### config.mk
export PLATFORM = asap7
export DESIGN_NAME = mem_bus_arbiter
export DESIGN_NICKNAME = d
export VERILOG_FILES = /design/src/rtl/bus_pkg.sv /design/src/rtl/rr_arbiter2.sv /design/src/rtl/mem_bus_arbiter.sv
export SDC_FILE = /design/constraint.sdc
export NUM_CORES = 1
export LEC_CHECK = 0
export BUFFER_PORTS_ARGS = -buffer_cell BUFx2_ASAP7_75t_R
export CAP_MARGIN = 10
export CORE_AREA = 1 1 24.1 24.3
export CORNER = BC
export CTS_BUF_LIST = BUFx4_ASAP7_75t_R BUFx8_ASAP7_75t_R
export DETAILED_ROUTE_END_ITERATION = 12
export DIE_AREA = 0 0 25.1 25.3
export GPL_TIMING_DRIVEN = 0
export PLACE_DENSITY = 0.55
export SYNTH_ARGS = -nofsm -noshare
export SYNTH_HDL_FRONTEND = slang
export SYNTH_SLANG_ARGS = --single-unit
### constraint.sdc
# times in ps, capacitances in fF
create_clock -name clk_i -period 196 [get_ports clk_i]
set_clock_uncertainty 20 [all_clocks]
set_input_delay 19.6 -clock clk_i [delete_from_list [all_inputs] [get_ports clk_i]]
set_output_delay 19.6 -clock clk_i [all_outputs]
set_load 3 [all_outputs]
### src/rtl/bus_pkg.sv
// rtl/bus_pkg.sv - shared memory bus widths, arbiter state encoding and helpers
package bus_pkg;

  localparam int BUS_DATA_WIDTH_SHIFT = 4;
  localparam int BUS_DATA_WIDTH       = 128;
  localparam int BUS_STRB_WIDTH       = 16;

  typedef enum logic [1:0] {
    ARB_IDLE    = 2'd0,
    ARB_GRANT   = 2'd1,
    ARB_RELEASE = 2'd2
  } arb_state_t;

  function automatic logic [31:0] sat_inc32(input logic [31:0] value);
    return (value == 32'hFFFF_FFFF) ? value : value + 32'd1;
  endfunction

endpackage

### src/rtl/rr_arbiter2.sv
// rtl/rr_arbiter2.sv - two-way request pick with last-winner register
module rr_arbiter2 #(
  parameter int ROUND_ROBIN = 1
) (
  input  logic       clk_i,
  input  logic       rst_i,
  input  logic [1:0] req_i,
  input  logic       update_i,
  input  logic       win_d_i,
  output logic [1:0] pick_o
);

  // Starts as "D served last" so port I wins the first conflict.
  logic last_d;

  always_ff @(posedge clk_i) begin
    if (rst_i) begin
      last_d <= 1'b1;
    end else if (update_i) begin
      last_d <= win_d_i;
    end
  end

  always_comb begin
    pick_o = 2'b00;
    case (req_i)
      2'b01: pick_o = 2'b01;
      2'b10: pick_o = 2'b10;
      2'b11: begin
        if ((ROUND_ROBIN != 0) && !last_d) pick_o = 2'b10;
        else                               pick_o = 2'b01;
      end
      default: pick_o = 2'b00;
    endcase
  end

endmodule

### src/rtl/mem_bus_arbiter.sv
// rtl/mem_bus_arbiter.sv - I/D port arbiter for the 128-bit four-phase memory bus
// Optional grant/wait counters when MEM_BUS_ARB_STATS_EN is defined.
module mem_bus_arbiter
  import bus_pkg::*;
#(
  parameter int BUS_ADDRESS_WIDTH = 20,
  parameter int ROUND_ROBIN       = 1
) (
  input  logic                                          clk_i,
  input  logic                                          rst_i,
  input  logic [BUS_ADDRESS_WIDTH-BUS_DATA_WIDTH_SHIFT-1:0] i_addr_i,
  input  logic                                          i_valid_i,
  output logic [BUS_DATA_WIDTH-1:0]                     i_data_o,
  output logic                                          i_valid_o,
  input  logic [BUS_ADDRESS_WIDTH-BUS_DATA_WIDTH_SHIFT-1:0] d_addr_i,
  input  logic                                          d_we_i,
  input  logic [BUS_DATA_WIDTH-1:0]                     d_wdata_i,
  input  logic [BUS_STRB_WIDTH-1:0]                     d_wstrb_i,
  input  logic                                          d_valid_i,
  output logic [BUS_DATA_WIDTH-1:0]                     d_data_o,
  output logic                                          d_valid_o,
  output logic [BUS_ADDRESS_WIDTH-BUS_DATA_WIDTH_SHIFT-1:0] mem_addr_o,
  output logic                                          mem_we_o,
  output logic [BUS_DATA_WIDTH-1:0]                     mem_wdata_o,
  output logic [BUS_STRB_WIDTH-1:0]                     mem_wstrb_o,
  output logic                                          mem_valid_o,
  input  logic [BUS_DATA_WIDTH-1:0]                     mem_data_i,
  input  logic                                          mem_valid_i,
`ifdef MEM_BUS_ARB_STATS_EN
  output logic [31:0]                                   stat_i_grants_o,
  output logic [31:0]                                   stat_d_grants_o,
  output logic [31:0]                                   stat_wait_cycles_o,
`endif
  output logic [1:0]                                    grant_o
);

  arb_state_t state;
  logic [1:0] pick;
  logic       granted_valid;
  logic       release_done;

  assign granted_valid = (grant_o[0] & i_valid_i) | (grant_o[1] & d_valid_i);
  assign release_done  = (state == ARB_RELEASE) && !mem_valid_i;

  rr_arbiter2 #(
    .ROUND_ROBIN (ROUND_ROBIN)
  ) u_pick (
    .clk_i    (clk_i),
    .rst_i    (rst_i),
    .req_i    ({d_valid_i, i_valid_i}),
    .update_i (release_done),
    .win_d_i  (grant_o[1]),
    .pick_o   (pick)
  );

  // Acks only reach the granted port; an ack seen with no grant is dropped.
  assign i_valid_o = mem_valid_i & grant_o[0];
  assign d_valid_o = mem_valid_i & grant_o[1];
  assign i_data_o  = mem_data_i;
  assign d_data_o  = mem_data_i;

  always_ff @(posedge clk_i) begin
    if (rst_i) begin
      state       <= ARB_IDLE;
      grant_o     <= 2'b00;
      mem_valid_o <= 1'b0;
      mem_addr_o  <= '0;
      mem_we_o    <= 1'b0;
      mem_wdata_o <= '0;
      mem_wstrb_o <= '0;
    end else begin
      case (state)
        ARB_IDLE: begin
          if (|pick) begin
            grant_o     <= pick;
            mem_valid_o <= 1'b1;
            state       <= ARB_GRANT;
            if (pick[1]) begin
              mem_addr_o  <= d_addr_i;
              mem_we_o    <= d_we_i;
              mem_wdata_o <= d_wdata_i;
              mem_wstrb_o <= d_wstrb_i;
            end else begin
              // Port I is read-only, so its transfers never write.
              mem_addr_o  <= i_addr_i;
              mem_we_o    <= 1'b0;
              mem_wdata_o <= '0;
              mem_wstrb_o <= '0;
            end
          end
        end
        ARB_GRANT: begin
          mem_valid_o <= granted_valid;
          if (!granted_valid) state <= ARB_RELEASE;
        end
        ARB_RELEASE: begin
          if (!mem_valid_i) begin
            grant_o <= 2'b00;
            state   <= ARB_IDLE;
          end
        end
        default: begin
          grant_o     <= 2'b00;
          mem_valid_o <= 1'b0;
          state       <= ARB_IDLE;
        end
      endcase
    end
  end

`ifdef MEM_BUS_ARB_STATS_EN
  logic waiting;
  logic grant_i_now;
  logic grant_d_now;

  assign waiting     = (i_valid_i & ~grant_o[0]) | (d_valid_i & ~grant_o[1]);
  assign grant_i_now = (state == ARB_IDLE) & pick[0];
  assign grant_d_now = (state == ARB_IDLE) & pick[1];

  always_ff @(posedge clk_i) begin
    if (rst_i) begin
      stat_i_grants_o    <= 32'd0;
      stat_d_grants_o    <= 32'd0;
      stat_wait_cycles_o <= 32'd0;
    end else begin
      if (grant_i_now) stat_i_grants_o    <= sat_inc32(stat_i_grants_o);
      if (grant_d_now) stat_d_grants_o    <= sat_inc32(stat_d_grants_o);
      if (waiting)     stat_wait_cycles_o <= sat_inc32(stat_wait_cycles_o);
    end
  end
`endif

endmodule
* Word-level counts from Yosys, hierarchy flattened
Index checks and enable logic that the tools add are counted.
** Word-level totals
- Bits of input ports :: 310
- Bits in registers :: 167
- Output and inout bits :: 422
** Operators by class
- Bitwise logic cells :: 7
- Mux-type cells :: 14
- Equal/unequal tests :: 8
- Reduce and logical (&&, ||, !) cells :: 8
** Operators with widths (number)
- 128-bit 2-to-1 mux :: 1
- 16-bit 2-to-1 mux :: 2
- 2-bit one-hot mux with 3 select lines :: 3
- 2-bit 2-to-1 mux :: 5
- 2-bit equality test (second input constant) :: 3
- 2-bit inequality test (second input constant) :: 3
- 3-bit AND reduction :: 2
- 1-bit AND :: 4
- 2-bit by 1-bit equality test with 1-bit output (second input constant) :: 2
- 2-bit AND reduction :: 2
- 1-bit one-hot mux with 3 select lines :: 1
- 2-bit zero test :: 1
- 1-bit 2-to-1 mux :: 2
- 1-bit NOT :: 2
- 2-bit OR reduction :: 1
- 1-bit logical AND :: 1
- 1-bit zero test :: 1
- 1-bit bitwise OR :: 1

* Longest topological paths before layout
Gate-level depths: netlist (run 1).
- Depth after elaboration :: 5
- Gate-level depth with buffers :: 6
- Mapped depth without buffers :: 4

* Modules after synthesis
A second synthesis (run 1) with hierarchy kept.
** Unflattened totals
- Cell total of the unflattened synthesis :: 1046
- Area total of the unflattened synthesis :: 120.066 um^2
** Modules (own cells, without submodules)
- mem_bus_arbiter :: cells each 1039, times used 1, area each 119.235 um^2, seq. area each 48.406 um^2
- rr_arbiter2 :: cells each 7, times used 1, area each 0.831 um^2, seq. area each 0.292 um^2

* Worst setup path before layout (run 1)
OpenSTA, ideal clock, no wires.
- Path type :: register to register
- From :: register state[0]
- To :: register mem_wdata_o[100]
- Clock period less this slack :: 181.4 ps
- Stages on the path, launching flop included :: 6
- Arrival time :: 152.2 ps
- Setup time :: 9.2 ps
- Data required time :: 166.8 ps
- Setup slack :: 14.6 ps
- Path buffers :: 2
- Cell sequence :: DFFHQNx1 AND2x2 OAI21x1 BUFx3 BUFx2 AO32x1
** On the way
- Longest elaborated chain between the ends :: 2
** RTL lines
- from (decl) :: line mem_bus_arbiter.sv:37 : arb_state_t state;
- from (signal assigned) :: line mem_bus_arbiter.sv:64 : state <= ARB_IDLE;
- from (signal assigned) :: line mem_bus_arbiter.sv:77 : state <= ARB_GRANT;
- from (signal assigned) :: line mem_bus_arbiter.sv:94 : if (!granted_valid) state <= ARB_RELEASE;
- 2-bit zero test :: line mem_bus_arbiter.sv:72 : case (state)
- 2-bit AND reduction (no line)
- to (signal assigned) :: line mem_bus_arbiter.sv:81 : mem_wdata_o <= d_wdata_i;
- to (decl) :: line mem_bus_arbiter.sv:24 : output logic [BUS_DATA_WIDTH-1:0] mem_wdata_o,
No other way between the ends.
A chain may end at the register's enable or synchronous reset.

* Worst setup path in the final report (run 1)
- From :: register state[0]
- To :: register mem_wdata_o[75]
The elaborated chain is that of the path after synthesis.

==> results of run 1 <==
repair_timing:
item	CTS	global route
setup buffers	4	2
hold buffers	342	348
resized for setup	1	4
pin swaps	0	1
endpoints found under the hold margin	167	164
cloned	0	0
setup endpoints to repair	84	57
cell type report:
| class | count | area share |
|---|---|---|
| clock buffer | 19 | 0.0154 |
| inverter | 168 | 0.0351 |
| timing repair buffer | 1298 | 0.449 |
| clock inverter | 12 | 0.00837 |
| buffer | 312 | 0.114 |
| sequential | 167 | 0.231 |
| tap | 172 | 0.0238 |
| multi-input combinational | 238 | 0.123 |
worst paths after layout:
kind / endpoint / slack [ps]
hold / removal: grant_o[1] / 4
setup / recovery: mem_wdata_o[75] / 9
hold reg to reg: mem_wdata_o[89] / 26
setup reg to reg: mem_wdata_o[75] / 9
through the flow:
step	instances	setup TNS [ps]	util	hold slack [ps]
after floorplan	885	0	-	-5.67
after global placement	1659	-1566	0.289	11.7
after detailed placement	1659	-1766	0.289	11.7
after CTS	2036	0	0.346	-31.5
after global routing	2386	0	0.394	0.410
final	2386	0	0.394	3.72
routing by layer:
layer	vias to the layer above	GRT usage	share of wire
M1	5325	-	-
M2	6791	0.147	0.33
M3	1284	0.147	0.46
M4	455	0.0508	0.13
M5	0	0.0415	0.078
M6	0	0	0
M7	-	0	0
critical path, delay by kind of cell, from the launching register on:
family | cells | cell delay (ps)
simple gates | 1 | 20
flops | 1 | 40
buf+inv | 2 | 51
compound gates | 2 | 46
power by group through the flow:
stage               Sequential, mW  Clock (mW)  Combinational (mW)
floorplan                     1.46           0               0.562
global placement              1.46           0               0.902
detailed placement            1.46           0               0.903
CTS                           1.42        1.03                1.07
global route                  1.42        1.07                1.28
finish                        1.42        1.01                1.23
sequential cells by signal (all words and copies together), names as in the netlist:
signal         flops
mem_wdata_o      128
u_pick.last_d      1
mem_valid_o        1
mem_addr_o        16
mem_wstrb_o       16
mem_we_o           1
state              2
grant_o            2
placed cells by master (no fill, tap or decap), types with 3 or more instances in the layout:
cell,netlist,routed
AND2x2,20,20
AND3x1,3,3
AO21x1,21,21
AO32x1,146,146
BUFx2,294,1585
BUFx3,1,7
BUFx6f,15,15
BUFx8,0,18
CKINVDCx5p33,0,3
DFFHQNx1,167,166
INVx1,167,165
INVx2,0,3
INVx3,1,3
INVx4,0,3
OA21x2,36,36
OAI21x1,3,3
kinds of logic (layout without fill, tap and decap cells):
| logic type | count (synthesis) | after routing | share of synthesized area |
|---|---|---|---|
| AO/OA/AOI/OAI | 208 | 208 | 0.218 |
| flip-flops | 167 | 167 | 0.459 |
| AND/OR/NAND/NOR | 30 | 30 | 0.0253 |
| buffers and inverters | 480 | 1809 | 0.297 |
==> impl_metrics.yaml, run 1 <==
final_layout:
  num_antenna_cells: 0
  area.sequential_um2: 48.7
  layout.nets: 2512
  area_growth_pct: 98.9
  final_area_um2: 211
  multiInputGateArea_um2: 25.8
  num-fill-cells: 2274
  drive_gt1_frac: 0.769
sta:
  setup_viol: 0
  finalWorstSetupSlack_ps: 8.98
  finalCriticalPeriod_ps: 187
  max-slew-margin-rel: 0.858
  final_min_period_over_clock_period: 0.954
  hold_violations: 0
  final-max-slew-violation-count: 0
  setup_repair_after_global_routing_missed_its_margin: "no"
  fmaxAchievable_ghz: 5.35
  worstMarginPinSlew_ps: 45.3
worst_setup_path:
  worstSetupPathType: "reg2reg"
  maximum_fanout_encountered_on_the_critical_timing_path: 10
  critical_path.startpoint_type: "flip-flop"
  worst-endpoint-required_ps: 224
  cp_slowest_cell: "DFFHQNx1"
  critPathMaxStageDelay_ps: 40
  startpoint: "state[0]"
  type_of_destination_of_the_critical_path: "flip-flop"
  reg2reg_depth: 5
  worstPathArrival_ps: 215
  crit-reg2reg-launch: "state[0]"
  path_cells: "AND2x2 -> OAI21x1 -> BUFx4f -> BUFx2 -> AO32x1"
route:
  drt-total-wl_um: 4890
  wl_m3_um: 2250
  drt-wirelength-per-cell_um: 2.05
  postRouteAntennaNets: 0
  wl_m2_um: 1600
  drt_first_pass_iters: 4
  via_count: 13900
  post_detailed_route_via_to_cell_ratio: 5.81
  route.detailed.drc: 0
  detail_route.iter0.violations: 144
  m4_length_um: 657
synth:
  synth_top_area_frac: 0.459
  average_instance_area_after_synthesis_um2: 0.120
  syn-num-nets: 1195
  yosysMostFrequentCell: "BUFx2"
  yosys-top-cells-area: "DFFHQNx1, BUFx2, AO32x1, INVx1, OA21x2"
  synth-seq-cells: 167
  ys_top_cells_by_count: "BUFx2, DFFHQNx1, INVx1, AO32x1, OA21x2"
  synth_area_leader_cell: "DFFHQNx1"
  syn_inst: 885
  async_reset_ff_frac: 0
  yosysUniqueCellTypes: 21
  seq_area_frac_synth: 0.459
  mappedNetlistArea_um2: 106
  synth_ff_type: "DFFHQNx1"
  yosysWarningCount: 1
pwr:
  netSwitchingFraction: 0.304
  combinationalPowerShare: 0.337
  total_power_mw: 3.66
  vdd.ir_drop.worst_uv: 5490
  clock_power_share: 0.275
  sequentialPowerShare: 0.388
  power_density_mw_per_mm2: 17300
  cellLeakagePower_nw: 127
  p_sw_mw: 1.11
  p_int_mw: 2.55
placement:
  hpwlAfterDp_um: 3350
  placedInstanceArea_um2: 155
  gpl.final_weighted_congestion: 0.561
  placement.setup.worst_slack_ps: -26.8
  numPortBuffers: 602
global_route:
  first_pass_grt_wire_length_um: 6170
  grt_overflow_total: 0
  via_count_of_the_first_global_routing_pass: 11500
  largest_net_degree_at_the_start_of_global_routing: 17
  gr-usage-all-layers: 0.0781
clock_tree:
  worst_setup_hold_path_clk_slew_ps: 15
  cts_buffers: 17
  clock_path_buffers: 2
  clock_tree.root_cell: "BUFx8"
  clock_sink_count: 167
  ctsHtreeMaxLevel: 4
  tritoncts: "done"
  worst_skew_pair.late_latency_ps: 52
floorplanning:
  core_um2: 535
  die-height_um: 25.3
  rows: 86
  die_wd_um: 25.1
  ios: 732
  die-area_um2: 635
  start_util: 0.198
min_path:
  hold_class: "in2reg"
  holdCritStartpoint: "mem_valid_i"
  hold_path_depth: 5
run:
  timing.max_cap.violations: 0
status:
  run_status: "finished clean"
(Power assumes the default switching activity.)
==> run 2, diff against run 1 <==
CTS_CLUSTER_DIAMETER = 15   (was not set)
GPL_TIMING_DRIVEN = 1   (was 0)
==> impl_metrics.yaml, run 2 (same netlist as run 1, synthesis figures left out) <==
worst_setup_path:
  worstSetupPathType: "reg2reg"
  critPathMaxStageDelay_ps: 40
  maximum_fanout_encountered_on_the_critical_timing_path: 37
  reg2reg_depth: 5
  timing.critical_path.mode_cell: "AND2x2"
  worst-endpoint-required_ps: 219
  critical_path.startpoint_type: "flip-flop"
  cp_slowest_cell: "DFFHQNx1"
  type_of_destination_of_the_critical_path: "flip-flop"
  path_cells: "AND2x2 -> AND2x2 -> AND2x6 -> BUFx12f -> AO32x1"
  r2r_slack_ps: 0.6
  worst_r2r_endpoint: "mem_wdata_o[5]"
  worstPathArrival_ps: 219
  crit-reg2reg-launch: "state[0]"
global_route:
  grt_overflow_total: 0
  gr-usage-all-layers: 0.0591
  via_count_of_the_first_global_routing_pass: 8582
  first_pass_grt_wire_length_um: 4620
  largest_net_degree_at_the_start_of_global_routing: 58
clock_tree:
  clock_sink_count: 167
  clock_tree.root_cell: "BUFx8"
  worst_skew_pair.late_latency_ps: 53
  worst_setup_hold_path_clk_slew_ps: 18
  ctsHtreeMaxLevel: 4
  tritoncts: "done"
  clock_path_buffers: 2
  cts_buffers: 17
route:
  via_count: 10300
  post_detailed_route_via_to_cell_ratio: 6.18
  route.detailed.drc: 0
  detail_route.iter0.violations: 230
  postRouteAntennaNets: 0
  drt-wirelength-per-cell_um: 2.12
  drt-total-wl_um: 3540
  drt_first_pass_iters: 4
floorplanning:
  core_um2: 535
  rows: 86
  ios: 732
  start_util: 0.198
  die-height_um: 25.3
  die-area_um2: 635
  die_wd_um: 25.1
sta:
  finalCriticalPeriod_ps: 195
  hold_slack_ps: -29.5
  setup_viol: 0
  setup_repair_after_global_routing_missed_its_margin: "yes"
  fmaxAchievable_ghz: 5.12
  worstMarginPinSlew_ps: 146
  hold_violations: 110
  max-slew-margin-rel: 0.545
  final_min_period_over_clock_period: 0.997
  final-max-slew-violation-count: 0
  setup_total_negative_slack_ps: 0
placement:
  numPortBuffers: 347
  gpl.final_weighted_congestion: 0.569
  hpwlAfterDp_um: 2270
  placedInstanceArea_um2: 116
status:
  run_status: "complete, but fails checks"
  failing_checks: "hold timing"
final_layout:
  num_antenna_cells: 0
  reg.largest.list: "mem_wdata_o (128), mem_addr_o (16), mem_wstrb_o (16)"
  mostFrequentLayoutCell: "BUFx2"
  final_area_um2: 159
  layout.nets: 1791
  drive_gt1_frac: 0.657
  largest_register_ff_count: 128
  area_growth_pct: 50.1
  mostFrequentLayoutCells: "BUFx2, DFFHQNx1, INVx1, AO32x1, OA21x2"
  largest-register: "mem_wdata_o"
min_path:
  hold_path_depth: 3
  holdCritStartpoint: "d_addr_i[12]"
  hold_class: "in2reg"
  timing.hold.worst_endpoint: "mem_addr_o[12]"
pwr:
  vdd.ir_drop.worst_uv: 5030
  cellLeakagePower_nw: 95.8
  power_density_mw_per_mm2: 20800
run:
  timing.max_cap.violations: 0
run 2: report_power, final:
part	switching (mW)	internal [mW]
clock network	0.612	0.491
registers	0.0215	1.39
logic	0.358	0.435
run 2: worst max-delay path: cells and delay by family (launching register included):
kind / cells / cell delay (ps)
AO/OA/AOI/OAI: 1 / 26
flip-flops: 1 / 40
buffers and inverters: 1 / 22
AND/OR/NAND/NOR: 3 / 60
run 2: worst max path at each step:
| stage | from | to | depth (start not counted) |
|---|---|---|---|
| global placement | state[0] | mem_wdata_o[10] | 5 |
| floorplan | state[0] | mem_wdata_o[100] | 5 |
| finish | state[0] | mem_wdata_o[5] | 5 |
| detailed placement | state[0] | mem_wstrb_o[11] | 5 |
| CTS | state[0] | mem_wstrb_o[11] | 5 |
| global route | state[0] | mem_wdata_o[71] | 6 |
run 2: cell type report:
type,count,area [um^2]
clock buffer,18,3.15
clock inverter,14,2.81
fill,2126,376
inverter,168,7.41
multi-input combinational,238,25.9
sequential,167,48.7
tap,172,5.02
timing repair buffer,889,66.1
run 2: per-layer routing:
layer	wire, um	track usage
M3	1460	0.0957
M2	1080	0.108
M6	102	0.0194
M7	31	0.00484
M5	352	0.0387
M4	512	0.0400
run 2: per-stage QoR:
stage          total power, mW  hold WS, ps  setup WS (ps)  cells   util
2_1_floorplan             2.02        -5.67           14.6    885      -
3_3_place_gp              2.02         13.9          -1.48   1123  0.216
3_5_place_dp              2.02         14.1          -1.64   1123  0.216
4_1_cts                   3.20        -45.1           1.65   1387  0.259
5_1_grt                   3.41        -34.5          -1.50   1666  0.297
6_report                  3.31        -29.5          0.591   1666  0.297
run 2: what timing repair did:
item | CTS | global route
gates resized for setup | 0 | 5
setup buffers | 0 | 1
endpoints found under the hold margin | 167 | 167
setup endpoints to repair | 0 | 73
hold buffers | 232 | 278
==> run 3, diff against run 2 <==
clock period = 220 ps   (was 196 ps; I/O delays follow)
==> impl_metrics.yaml, run 3 (same netlist as run 1, synthesis figures left out) <==
clock_tree:
  cts.repair_timing.setup_buffer_count: 0
  worst_setup_hold_path_clk_slew_ps: 16
  tritoncts: "done"
  cts_resized: 0
  ctsHtreeMaxLevel: 4
  clock_sink_count: 167
  clock_path_buffers: 2
  cts_buffers: 17
  hold_buffers: 231
  clock_tree.root_cell: "BUFx8"
  worst_skew_pair.late_latency_ps: 52
worst_setup_path:
  startpoint: "state[0]"
  type_of_destination_of_the_critical_path: "flip-flop"
  timing.critical_path.max_delay_family: "simple AND/OR/NAND/NOR gates"
  worst-path-buf-inv: 2
  critPathMaxStageDelay_ps: 40
  crit-reg2reg-launch: "state[0]"
  path_cells: "AND2x2 -> AND2x2 -> AND2x4 -> BUFx6f -> AO32x1 -> BUFx2"
  worstPathArrival_ps: 237
  worstSetupPathType: "reg2reg"
  critical_path.startpoint_type: "flip-flop"
  cp_slowest_cell: "DFFHQNx1"
  maximum_fanout_encountered_on_the_critical_timing_path: 31
  worst-endpoint-required_ps: 246
  timing.critical_path.mode_cell: "AND2x2"
sta:
  worstMarginPinSlew_ps: 113
  final-max-slew-violation-count: 0
  final_min_period_over_clock_period: 0.956
  hold_slack_ps: -25.7
  setup_repair_after_global_routing_missed_its_margin: "no"
  setup_viol: 0
  max-slew-margin-rel: 0.648
  hold_violations: 148
  fmaxAchievable_ghz: 4.75
  finalCriticalPeriod_ps: 210
  setup_total_negative_slack_ps: 0
route:
  route.detailed.drc: 0
  via_count: 10200
  drt-total-wl_um: 3420
  drt-wirelength-per-cell_um: 2.08
  detail_route.iter0.violations: 172
  postRouteAntennaNets: 0
  post_detailed_route_via_to_cell_ratio: 6.20
  drt_first_pass_iters: 4
run:
  timing.max_cap.violations: 0
floorplanning:
  die-area_um2: 635
  core_um2: 535
  die_wd_um: 25.1
  die-height_um: 25.3
  rows: 86
  ios: 732
  start_util: 0.198
pwr:
  clock_power_share: 0.312
  cellLeakagePower_nw: 96.2
  power_density_mw_per_mm2: 18200
  total_power_mw: 2.83
  p_int_mw: 2.02
  sequentialPowerShare: 0.445
  combinationalPowerShare: 0.243
  p_sw_mw: 0.813
  vdd.ir_drop.worst_uv: 3840
  netSwitchingFraction: 0.287
placement:
  numPortBuffers: 347
  hpwlAfterDp_um: 2230
  gpl.final_weighted_congestion: 0.576
global_route:
  via_count_of_the_first_global_routing_pass: 8536
  first_pass_grt_wire_length_um: 4550
  grt_overflow_total: 0
  largest_net_degree_at_the_start_of_global_routing: 55
  gr-usage-all-layers: 0.0580
final_layout:
  num-fill-cells: 2205
  layout.nets: 1775
  mostFrequentLayoutCells: "BUFx2, DFFHQNx1, INVx1, AO32x1, OA21x2"
  area_growth_pct: 47.0
  num_antenna_cells: 0
  largest_register_ff_count: 128
  mostFrequentLayoutCell: "BUFx2"
  drive_gt1_frac: 0.652
  reg.largest.list: "mem_wdata_o (128), mem_addr_o (16), mem_wstrb_o (16)"
  largest-register: "mem_wdata_o"
min_path:
  hold_class: "in2reg"
  holdCritStartpoint: "i_addr_i[12]"
status:
  failing_checks: "hold timing"
  run_status: "complete, but fails checks"
==> run 3: metal layers <==
layer / vias to the layer above / wire length, um / track usage
M3: 787 / 1420 / 0.0939
M7: - / 31 / 0.00484
M1: 3850 / - / -
M2: 4899 / 1060 / 0.102
M4: 484 / 463 / 0.0400
M6: 18 / 103 / 0.0193
M5: 174 / 348 / 0.0410
==> run 3: final cells by class <==
type                            instances  area (um^2)  area share
Clock buffer                           18         3.08      0.0197
Clock inverter                         12         1.21     0.00777
Inverter                              168         7.39      0.0474
Multi-Input combinational cell        238         25.8       0.166
Sequential cell                       167         48.7       0.313
Tap cell                              172         5.02      0.0322
Timing Repair Buffer                  873         64.6       0.414
==> run 3: metrics by stage <==
stage	instance area, um^2	util	cells	hold slack (ps)	setup WS [ps]
after global placement	115	0.214	1112	14.5	22.6
after floorplan	106	-	885	-3.27	38.6
final	156	0.291	1648	-25.7	9.60
after global routing	156	0.291	1648	-30.3	4.33
after detailed placement	115	0.214	1112	15.1	22.6
after CTS	136	0.254	1373	-42.7	15.1
==> run 3: power by group through the flow <==
stage / sequential, mW / clock [mW] / combinational, mW
floorplan: 1.30 / 0 / 0.501
global route: 1.26 / 0.935 / 0.718
finish: 1.26 / 0.883 / 0.688
detailed placement: 1.30 / 0 / 0.483
global placement: 1.30 / 0 / 0.483
CTS: 1.26 / 0.903 / 0.569
==> run 3: worst paths after layout <==
kind	end	slack, ps	cells after the start
max	mem_wdata_o[101]	10	6
min	mem_addr_o[12]	-26	3
max reg2reg	mem_wdata_o[101]	10	6
min reg2reg	mem_wdata_o[57]	26	2
==> run 3: worst reg2reg max path, stage delays in order, from the launching register on <==
cell	delay (ps)
DFFHQNx1	40
AND2x2	20
AND2x2	18
AND2x4	29
BUFx6f	31
AO32x1	32
BUFx2	14
